`src/rtl/alu_arb_pkg.sv`:
```
// Shared constants, state type and select-encoding helper for the ALU result-mux arbiter.
package alu_arb_pkg;

  localparam int unsigned N_REQ = 16;
  localparam int unsigned IDX_W = 4;

  typedef enum logic {
    IDLE  = 1'b0,
    GRANT = 1'b1
  } arb_state_e;

  // The mux select pins are wired in reverse bit order relative to the index.
  function automatic logic [IDX_W-1:0] idx_to_sel(input logic [IDX_W-1:0] idx);
    logic [IDX_W-1:0] res;
    res = '0;
    for (int unsigned b = 0; b < IDX_W; b++) begin
      res[b] = idx[IDX_W-1-b];
    end
    return res;
  endfunction

endpackage

```
`src/rtl/alu_rr_pick.sv`:
```
// Combinational round-robin search: first set request at or after ptr_i, wrapping mod N_REQ.
module alu_rr_pick
  import alu_arb_pkg::*;
(
  input  logic [N_REQ-1:0] req_i,
  input  logic [IDX_W-1:0] ptr_i,
  output logic             found_o,
  output logic [IDX_W-1:0] idx_o
);

  logic [IDX_W-1:0] cand;

  always_comb begin
    found_o = 1'b0;
    idx_o   = ptr_i;
    cand    = '0;
    for (int unsigned i = 0; i < N_REQ; i++) begin
      cand = ptr_i + IDX_W'(i);
      if (!found_o && req_i[cand]) begin
        found_o = 1'b1;
        idx_o   = cand;
      end
    end
  end

endmodule

```
`config.mk`:
```
export PLATFORM = asap7
export DESIGN_NAME = alu_rr_pick
export DESIGN_NICKNAME = d
export VERILOG_FILES = /design/src/rtl/alu_arb_pkg.sv /design/src/rtl/alu_rr_pick.sv
export SDC_FILE = /design/constraint.sdc
export NUM_CORES = 1
export LEC_CHECK = 0
export BUFFER_PORTS_ARGS = -buffer_cell BUFx2_ASAP7_75t_R
export CELL_PAD_IN_SITES_DETAIL_PLACEMENT = 1
export CELL_PAD_IN_SITES_GLOBAL_PLACEMENT = 1
export CORE_AREA = 2 2 13.6 13.8
export CORNER = TC
export DETAILED_ROUTE_END_ITERATION = 8
export DIE_AREA = 0 0 15.6 15.8
export PLACE_DENSITY_LB_ADDON = 0.2
export SLEW_MARGIN = 20
export SYNTH_ARGS = -nofsm -noshare
export SYNTH_HDL_FRONTEND = slang
export SYNTH_SLANG_ARGS = --single-unit
export TNS_END_PERCENT = 20
```
`constraint.sdc`:
```
# times in ps, capacitances in fF
create_clock -name vclk -period 890
set_input_delay 267 -clock vclk [all_inputs]
set_output_delay 267 -clock vclk [all_outputs]
set_load 2 [all_outputs]
```
==> results of run 1 <==
==> cell type report <==
cell class / count / share of cell area, %
inverter: 27 / 2.549
multi-input combinational: 279 / 60.09
timing repair buffer: 165 / 32.32
tap: 86 / 5.040
==> worst max-delay path, delay by kind of cell <==
| family | cells | cell delay [ps] |
|---|---|---|
| buffers and inverters | 6 | 106 |
| AND/OR/NAND/NOR | 6 | 186 |
| XOR/XNOR | 1 | 32 |
| AO/OA/AOI/OAI | 3 | 85 |
==> final timing paths <==
path | endpoint | cells past startpoint
max | idx_o[2] | 16
min | idx_o[1] | 5
==> cell usage after synthesis (3+ instances only) <==
cell | count | area, sq um
OA211x2_ASAP7_75t_R | 45 | 5.249
NAND2x1_ASAP7_75t_R | 29 | 2.537
INVx1_ASAP7_75t_R | 25 | 1.094
BUFx2_ASAP7_75t_R | 9 | 0.6561
AND4x1_ASAP7_75t_R | 6 | 0.6124
NOR2x1_ASAP7_75t_R | 10 | 0.8748
OA33x2_ASAP7_75t_R | 5 | 0.7290
AND3x1_ASAP7_75t_R | 19 | 1.662
OR2x2_ASAP7_75t_R | 6 | 0.5249
AND2x2_ASAP7_75t_R | 24 | 2.100
BUFx3_ASAP7_75t_R | 3 | 0.2624
OR4x1_ASAP7_75t_R | 7 | 0.7144
OA21x2_ASAP7_75t_R | 14 | 1.429
AO32x1_ASAP7_75t_R | 4 | 0.4666
AOI21x1_ASAP7_75t_R | 13 | 1.516
NAND3x1_ASAP7_75t_R | 3 | 0.4811
AO21x1_ASAP7_75t_R | 24 | 2.100
OR3x1_ASAP7_75t_R | 39 | 3.412
XNOR2x2_ASAP7_75t_R | 15 | 2.406
==> what timing repair did <==
item / in CTS / in global routing
resized for setup: 43 / 3
gates cloned: 6 / 0
pin swaps: 22 / 8
setup endpoints to repair: 5 / 5
setup buffers: 10 / 1
==> cells by family after synthesis <==
| group | Yosys count | share of synthesized area (%) |
|---|---|---|
| AO/OA/AOI/OAI | 113 | 40.17 |
| AND/OR/NAND/NOR | 149 | 43.20 |
| buffers and inverters | 42 | 7.996 |
| XOR/XNOR | 17 | 8.640 |
==> where the power goes <==
| group | internal [mW] | leakage, nW | total [mW] | switching [mW] |
|---|---|---|---|---|
| logic | 0.0576 | 47.9 | 0.101 | 0.0433 |
| registers | 0 | 0 | 0 | 0 |
| clock network | 0 | 0 | 0 | 0 |
| total | 0.0576 | 47.9 | 0.101 | 0.0433 |
==> per-layer routing <==
metal	GRT usage, %	share of wire, %
M2	12.91	43
M5	0.03322	0.17
M6	0	0
M3	12.65	51
M4	1.047	5.6
M7	0	0
==> per-stage QoR <==
step | hold WS (ps) | instances | power (mW)
2_1_floorplan | 583.9 | 321 | 0.05759
3_3_place_gp | 639.4 | 540 | 0.09348
3_5_place_dp | 640.7 | 540 | 0.09394
4_1_cts | 622.5 | 556 | 0.1011
5_1_grt | 626.7 | 557 | 0.1054
6_report | 623.9 | 557 | 0.1009
==> flow_summary.toml, run 1 <==
[outcome]
outcome = "complete, but fails checks"
violations = "setup timing"

[cells_and_area]
fraction_of_layout_instances_using_a_drive_strength_above_1_pct = 61.57
final-seq-area_sq_um = 0
mostFrequentLayoutCells = "BUFx3_ASAP7_75t_R (121), OA211x2_ASAP7_75t_R (45), OR3x1_ASAP7_75t_R (39)"
final_common_cell = "BUFx3_ASAP7_75t_R"
clock_buffer_count = 0
nFillCells = 891
sequential_cell_total = 0
utilization_pct = 37.26
finish.net_count = 493
area_growth_syn_to_layout_pct = 56.85
design_area_sq_um = 49.76
antenna_cells_inserted = 0
area_of_the_multi_input_gates_sq_um = 29.90

[power_and_ir_drop]
peakVddDrop_mv = 0.3424
power_density_mw_per_mm2 = 2027
cellLeakagePower_nw = 47.89

[sta]
report.final.hold_viol_count = 0
grt_setup_unrepaired = "true"
fin_tns_setup_ps = -215.0
max_slew.worst_pin.slew_ps = 43.94
worst_slack_ps = -57.56
layout_worst_path_cycle_share_pct = 106.5
fmax_mhz = 1055
finalSetupViolCount = 5
timing.final.max_slew_violations = 0
finalWorstPathRequiredPeriod_ps = 947.6
timing.max_slew.rel_slack_pct = 86.27

[worst_setup_path]
setup.worst_path.start_class = "primary input"
worst-setup-path-type = "in2out"
critPathSlowestCell = "OR5x1_ASAP7_75t_R"
critical_path.max_stage_delay_ps = 42
startpoint = "ptr_i[1]"
worst_path_required_ps = 623
crit_path_frequent_cell = "BUFx12f_ASAP7_75t_R"
critical_path.cell_chain = "BUFx12f > BUFx12f > BUFx12f > OR3x1 > BUFx3 > XNOR2x2 > INVx2 > AO21x1 > AND2x2 > AND5x2 > AND3x4 > AND3x4 > AO32x1 > OR5x1 > AO32x1 > BUFx3"
timing.critical_path.arrival_ps = 681
worst_setup_path_end_kind = "output port"
cp_max_fo = 7

[worst_hold_path]
holdCritPathClass = "in2out"
holdCritStartpoint = "ptr_i[1]"

[floorplanning]
die_h_microns = 15.80
floorplan.die.width_microns = 15.60
pin_count = 25
rows = 43
initial_core_util_pct = 23.76
die-area_sq_um = 246.5
floorplan.core_area_sq_um = 133.5

[cts]
ctsHoldBuffers = 0

[yosys]
postSynthCellCount = 321
ys_warn_count = 1
synth.distinct_cells = 36
synth.net_count = 341
postSynthAreaPerCell_sq_um = 0.09883
synth-seq-area-share_pct = 0
synth.cell_area_sq_um = 31.73

[detailed_routing]
route.vias.total = 3595
detail_route.drc_violations = 0
residual_antenna_violating_net_count_after_detailed_routing = 0
routedWlPerCell_microns = 2.099
wl_m3_microns = 595
1st_pass_router_iterations = 3
drt_wl_total_microns = 1169
routed-wl-m4_microns = 66
route.layer.m2.wl_microns = 506
drt-vias-per-instance = 6.454
detail_route.iter0.violations = 83

[placement]
finalWeightedCongestion = 0.5747
detailedPlacementHpwl_microns = 1020
placedInstanceArea_sq_um = 46.09
preCtsSetupSlack_ps = -88.74
placement.io_buffers = 25

[global_route]
via_count_of_the_first_global_routing_pass = 3437
grt_start_max_net_pins = 12
grt_remaining_overflow = 0
grt_usage_pct = 5.608
grt_pass1_wl_microns = 1811

[job]
number_of_max_cap_violations = 0
Power figures use the tool's default switching activity.
==> run 2: changes to the inputs <==
==> constraint.sdc (replaced) <==
# times in ps, capacitances in fF
create_clock -name vclk -period 769
set_input_delay 230.7 -clock vclk [all_inputs]
set_output_delay 230.7 -clock vclk [all_outputs]
set_load 2 [all_outputs]
==> run 2 against run 1 <==
Against the previous run: the flow still finishes with violations (setup timing); core utilization fell by 0.14 points; die area did not move; final area fell by 0.38%; sequential share of layout area did not move; critical endpoint unchanged; largest cell class unchanged; highest routed layer unchanged.
==> flow_summary.toml, run 2 (synthesis results as in run 1) <==
[outcome]
outcome = "complete, but fails checks"
violations = "setup timing"

[detailed_routing]
residual_antenna_violating_net_count_after_detailed_routing = 0
route.vias.total = 3614
routed-wl-m4_microns = 68
detail_route.drc_violations = 0
detail_route.iter0.violations = 86
1st_pass_router_iterations = 2
drt_wl_total_microns = 1160
routedWlPerCell_microns = 2.090
drt-vias-per-instance = 6.512
route.layer.m2.wl_microns = 504
top_signal_layer_used = "M5"
wl_m3_microns = 586

[power_and_ir_drop]
internal_mw = 0.06625
switching_share_pct = 42.96
power.switching_mw = 0.04992
comb_power_share_pct = 100.0
cellLeakagePower_nw = 47.71
clkPwrFrac_pct = 0
seq_power_share_pct = 0
peakVddDrop_mv = 0.4103
power_density_mw_per_mm2 = 2344

[global_route]
grt_remaining_overflow = 0
via_count_of_the_first_global_routing_pass = 3469
grt_usage_pct = 5.586
grt_pass1_wl_microns = 1814
grt_start_max_net_pins = 12

[worst_hold_path]
min_delay_worst_endpoint = "idx_o[1]"
hold_path_depth = 5
holdCritPathClass = "in2out"
holdCritStartpoint = "ptr_i[1]"

[sta]
worst_slack_ps = -107.2
finalWorstPathRequiredPeriod_ps = 876.2
layout_worst_path_cycle_share_pct = 113.9
finalSetupViolCount = 5
timing.max_slew.rel_slack_pct = 86.14
timing.final.max_slew_violations = 0
report.final.hold_viol_count = 0
hold_slack_ps = 552.8
fmax_mhz = 1141
grt_setup_unrepaired = "true"
max_slew.worst_pin.slew_ps = 44.37

[cells_and_area]
sequential_cell_total = 0
finish.net_count = 491
area_growth_syn_to_layout_pct = 56.25
final-seq-area_sq_um = 0
nFillCells = 903
mostFrequentLayoutCells = "BUFx3_ASAP7_75t_R (122), OA211x2_ASAP7_75t_R (45), OR3x1_ASAP7_75t_R (39)"
final_common_cell = "BUFx3_ASAP7_75t_R"
antenna_cells_inserted = 0
clock_buffer_count = 0
utilization_pct = 37.12
fraction_of_layout_instances_using_a_drive_strength_above_1_pct = 61.62
instances_no_fill = 555
design_area_sq_um = 49.57

[floorplanning]
floorplan.core_area_sq_um = 133.5
die_h_microns = 15.80
floorplan.die.width_microns = 15.60
pin_count = 25
die-area_sq_um = 246.5
rows = 43
initial_core_util_pct = 23.76

[job]
number_of_max_cap_violations = 0

[worst_setup_path]
crit_path_frequent_cell = "BUFx12f_ASAP7_75t_R"
worst_path_required_ps = 538
critPathSlowestCell = "OR5x1_ASAP7_75t_R"
worst_setup_path_end_kind = "output port"
critical_path.max_stage_delay_ps = 37
cp_max_fo = 7
crit_family = "compound AO/OA/AOI/OAI gates"
worst-setup-path-type = "in2out"
setup.worst_path.start_class = "primary input"
critPathBufInv = 5
critical_path.cell_chain = "BUFx12f > BUFx12f > BUFx12f > OA211x2 > BUFx6f > OR3x1 > OA211x2 > AO21x2 > AND5x2 > AND3x4 > AND3x4 > AO32x1 > OR5x1 > AO32x1 > BUFx3"
timing.critical_path.arrival_ps = 645

[placement]
placement.io_buffers = 25
place.detailed.instances = 539
finalWeightedCongestion = 0.5743
placedInstanceArea_sq_um = 46.00
detailedPlacementHpwl_microns = 1027

[cts]
ctsHoldBuffers = 0
## run 2: worst max-delay path by stage
stage                        start       end  slack (ps)  cells after the start
after detailed placement  ptr_i[1]  idx_o[1]        -134                     16
final                     ptr_i[1]  idx_o[2]        -107                     15
after CTS                 ptr_i[1]  idx_o[2]        -105                     15
after floorplan           ptr_i[1]  idx_o[2]         -66                     13
after global routing      ptr_i[1]  idx_o[2]        -116                     15
after global placement    ptr_i[1]  idx_o[1]        -130                     16
## run 2: through the flow
stage / total power [mW] / TNS (ps) / worst slack [ps]
after detailed placement: 0.1087 / -620.4 / -134.5
final: 0.1162 / -474.7 / -107.2
after global routing: 0.1214 / -527.4 / -116.4
after global placement: 0.1081 / -602.2 / -130.3
after floorplan: 0.06665 / -236.9 / -65.89
after CTS: 0.1163 / -476.1 / -105.4
## run 2: area by class of cell
class | instances | area, sq um | area share (%)
Multi-Input combinational cell | 279 | 29.86 | 60.24
Timing Repair Buffer | 163 | 15.95 | 32.18
Tap cell | 86 | 2.508 | 5.059
Inverter | 27 | 1.254 | 2.529
## run 2: power by group through the flow
| stage | Sequential (mW) | Clock [mW] | Combinational [mW] |
|---|---|---|---|
| after global placement | 0 | 0 | 0.108 |
| after global routing | 0 | 0 | 0.121 |
| after CTS | 0 | 0 | 0.116 |
| final | 0 | 0 | 0.116 |
| after detailed placement | 0 | 0 | 0.109 |
| after floorplan | 0 | 0 | 0.0667 |
## run 2: routing by layer
layer,vias up,track usage [%]
M4,1,0.9997
M2,2017,13.18
M6,0,0
M1,1500,-
M5,0,0.03322
M3,96,12.36
M7,-,0
## run 2: repair_timing
action	in CTS	in global routing
resized for setup	45	3
pin swaps	28	10
setup buffers	12	0
cloned	4	0
setup endpoints to repair	5	5
## run 2: tightest hold or removal path, cell delays in order
cell and delay [ps]:
BUFx12f_ASAP7_75t_R 14, BUFx12f_ASAP7_75t_R 18, BUFx12f_ASAP7_75t_R 17, XNOR2x2_ASAP7_75t_R 21, BUFx3_ASAP7_75t_R 18
==> run 3: changes to the inputs <==
--- a/config.mk
+++ b/config.mk
@@ -12,7 +12,7 @@
 export CORNER = TC
 export DETAILED_ROUTE_END_ITERATION = 8
 export DIE_AREA = 0 0 15.6 15.8
-export PLACE_DENSITY_LB_ADDON = 0.2
+export PLACE_DENSITY_LB_ADDON = 0.1
 export SLEW_MARGIN = 20
 export SYNTH_ARGS = -nofsm -noshare
 export SYNTH_HDL_FRONTEND = slang
==> constraint.sdc (replaced) <==
# times in ps, capacitances in fF
create_clock -name vclk -period 769
set_input_delay 230.7 -clock vclk [all_inputs]
set_output_delay 230.7 -clock vclk [all_outputs]
set_load 1 [all_outputs]
==> run 3 against run 2 <==
Against the previous run: the flow still finishes with violations (setup timing); combinational power about the same; flip-flop and latch count unchanged; first-iteration DRC count down 12%; die area unchanged; final area down 1.1%.
==> flow_summary.toml, run 3 (synthesis results as in run 1) <==
[cells_and_area]
mostFrequentLayoutCells = "BUFx3_ASAP7_75t_R (115), OA211x2_ASAP7_75t_R (45), OR3x1_ASAP7_75t_R (39)"
antenna_cells_inserted = 0
final-seq-area_sq_um = 0
area_growth_syn_to_layout_pct = 54.46
area_of_the_multi_input_gates_sq_um = 29.74
finish.net_count = 487
sequential_cell_total = 0
fraction_of_layout_instances_using_a_drive_strength_above_1_pct = 61.08
clock_buffer_count = 0
final_common_cell = "BUFx3_ASAP7_75t_R"
nFillCells = 915

[outcome]
violations = "setup timing"
outcome = "complete, but fails checks"

[sta]
timing.max_slew.rel_slack_pct = 82.93
layout_worst_path_cycle_share_pct = 113.3
finalSetupViolCount = 5
timing.final.max_slew_violations = 0
worst_slack_ps = -102.2
grt_setup_unrepaired = "true"
fin_tns_setup_ps = -468.8
fmax_mhz = 1148
report.final.hold_viol_count = 0
finalWorstPathRequiredPeriod_ps = 871.2
max_slew.worst_pin.slew_ps = 54.64

[detailed_routing]
routedWlPerCell_microns = 2.247
detail_route.drc_violations = 0
detail_route.iter0.violations = 76
residual_antenna_violating_net_count_after_detailed_routing = 0
1st_pass_router_iterations = 4
drt-vias-per-instance = 6.606
drt_wl_total_microns = 1238
route.vias.total = 3640

[worst_setup_path]
cp_max_fo = 9
critPathBufInv = 6
critical_path.max_stage_delay_ps = 37
worst_path_required_ps = 538
timing.critical_path.arrival_ps = 641
setup.worst_path.start_class = "primary input"
critPathSlowestCell = "XNOR2x2_ASAP7_75t_R"
crit_family = "simple AND/OR/NAND/NOR gates"
setup.worst_path.end = "idx_o[1]"
startpoint = "ptr_i[1]"
worst_setup_path_end_kind = "output port"
critical_path.cell_chain = "BUFx12f > BUFx12f > BUFx12f > OA211x2 > OR2x2 > OA211x2 > OA211x2 > AND4x1 > BUFx6f > BUFx6f > AND4x1 > OR3x1 > OR3x1 > AOI211x1 > XNOR2x2 > BUFx3"
cp_num_cells = 16
worst-setup-path-type = "in2out"

[power_and_ir_drop]
comb_power_share_pct = 100.0
internal_mw = 0.06493
peakVddDrop_mv = 0.4597
p_total_mw = 0.1141
cellLeakagePower_nw = 46.93
switching_share_pct = 43.07
clkPwrFrac_pct = 0
power_density_mw_per_mm2 = 2329
seq_power_share_pct = 0
power.switching_mw = 0.04915

[floorplanning]
floorplan.core_area_sq_um = 133.5
die-area_sq_um = 246.5
initial_core_util_pct = 23.76
die_h_microns = 15.80
rows = 43
floorplan.die.width_microns = 15.60
pin_count = 25

[placement]
placement.io_buffers = 25
finalWeightedCongestion = 0.5574
preCtsSetupSlack_ps = -125.7
detailedPlacementHpwl_microns = 1057

[global_route]
grt_remaining_overflow = 0
grt_pass1_wl_microns = 1838
grt_usage_pct = 5.800
grt_start_max_net_pins = 11
via_count_of_the_first_global_routing_pass = 3397

[job]
number_of_max_cap_violations = 0

[cts]
ctsHoldBuffers = 0

[worst_hold_path]
holdCritPathClass = "in2out"
==> run 3: cell type report <==
| type | count | area share [%] |
|---|---|---|
| Inverter | 27 | 2.559 |
| Timing Repair Buffer | 159 | 31.63 |
| Multi-Input combinational cell | 279 | 60.70 |
| Tap cell | 86 | 5.118 |
==> run 3: timing repair <==
item	in CTS	in global routing
cloned	4	2
setup endpoints to repair	5	5
setup buffers	11	3
pin swaps	22	18
resized for setup	34	7
==> run 3: worst min path at each step <==
stage | endpoint | slack (ps) | from | cells past startpoint
6_report | idx_o[1] | 544 | ptr_i[1] | 4
5_1_grt | idx_o[1] | 546 | ptr_i[1] | 4
4_1_cts | idx_o[1] | 542 | ptr_i[1] | 4
3_5_place_dp | idx_o[1] | 553 | ptr_i[1] | 4
3_3_place_gp | idx_o[1] | 553 | ptr_i[1] | 4
2_1_floorplan | idx_o[0] | 509 | ptr_i[0] | 2
==> run 3: metal layers <==
metal / up-vias / routed length [microns] / global-route usage [%]
M1: 1491 / - / -
M2: 2021 / 502 / 12.77
M3: 121 / 658 / 13.49
M4: 7 / 69 / 1.111
M5: 0 / 8 / 0.1495
M6: 0 / 0 / 0
M7: - / 0 / 0
==> run 3: power by group through the flow <==
stage / clock, mW / combinational, mW / sequential, mW
2_1_floorplan: 0 / 0.0658 / 0
3_3_place_gp: 0 / 0.107 / 0
3_5_place_dp: 0 / 0.107 / 0
4_1_cts: 0 / 0.113 / 0
5_1_grt: 0 / 0.119 / 0
6_report: 0 / 0.114 / 0
==> run 3: metrics by stage <==
step	instances	hold slack, ps	cell area [sq um]	util [%]
floorplan	321	508.7	31.78	-
CTS	546	542.1	48.04	35.98
global route	551	546.4	49.00	36.70
finish	551	543.9	49.00	36.70
detailed placement	531	552.6	45.42	34.01
global placement	531	552.7	45.42	34.01
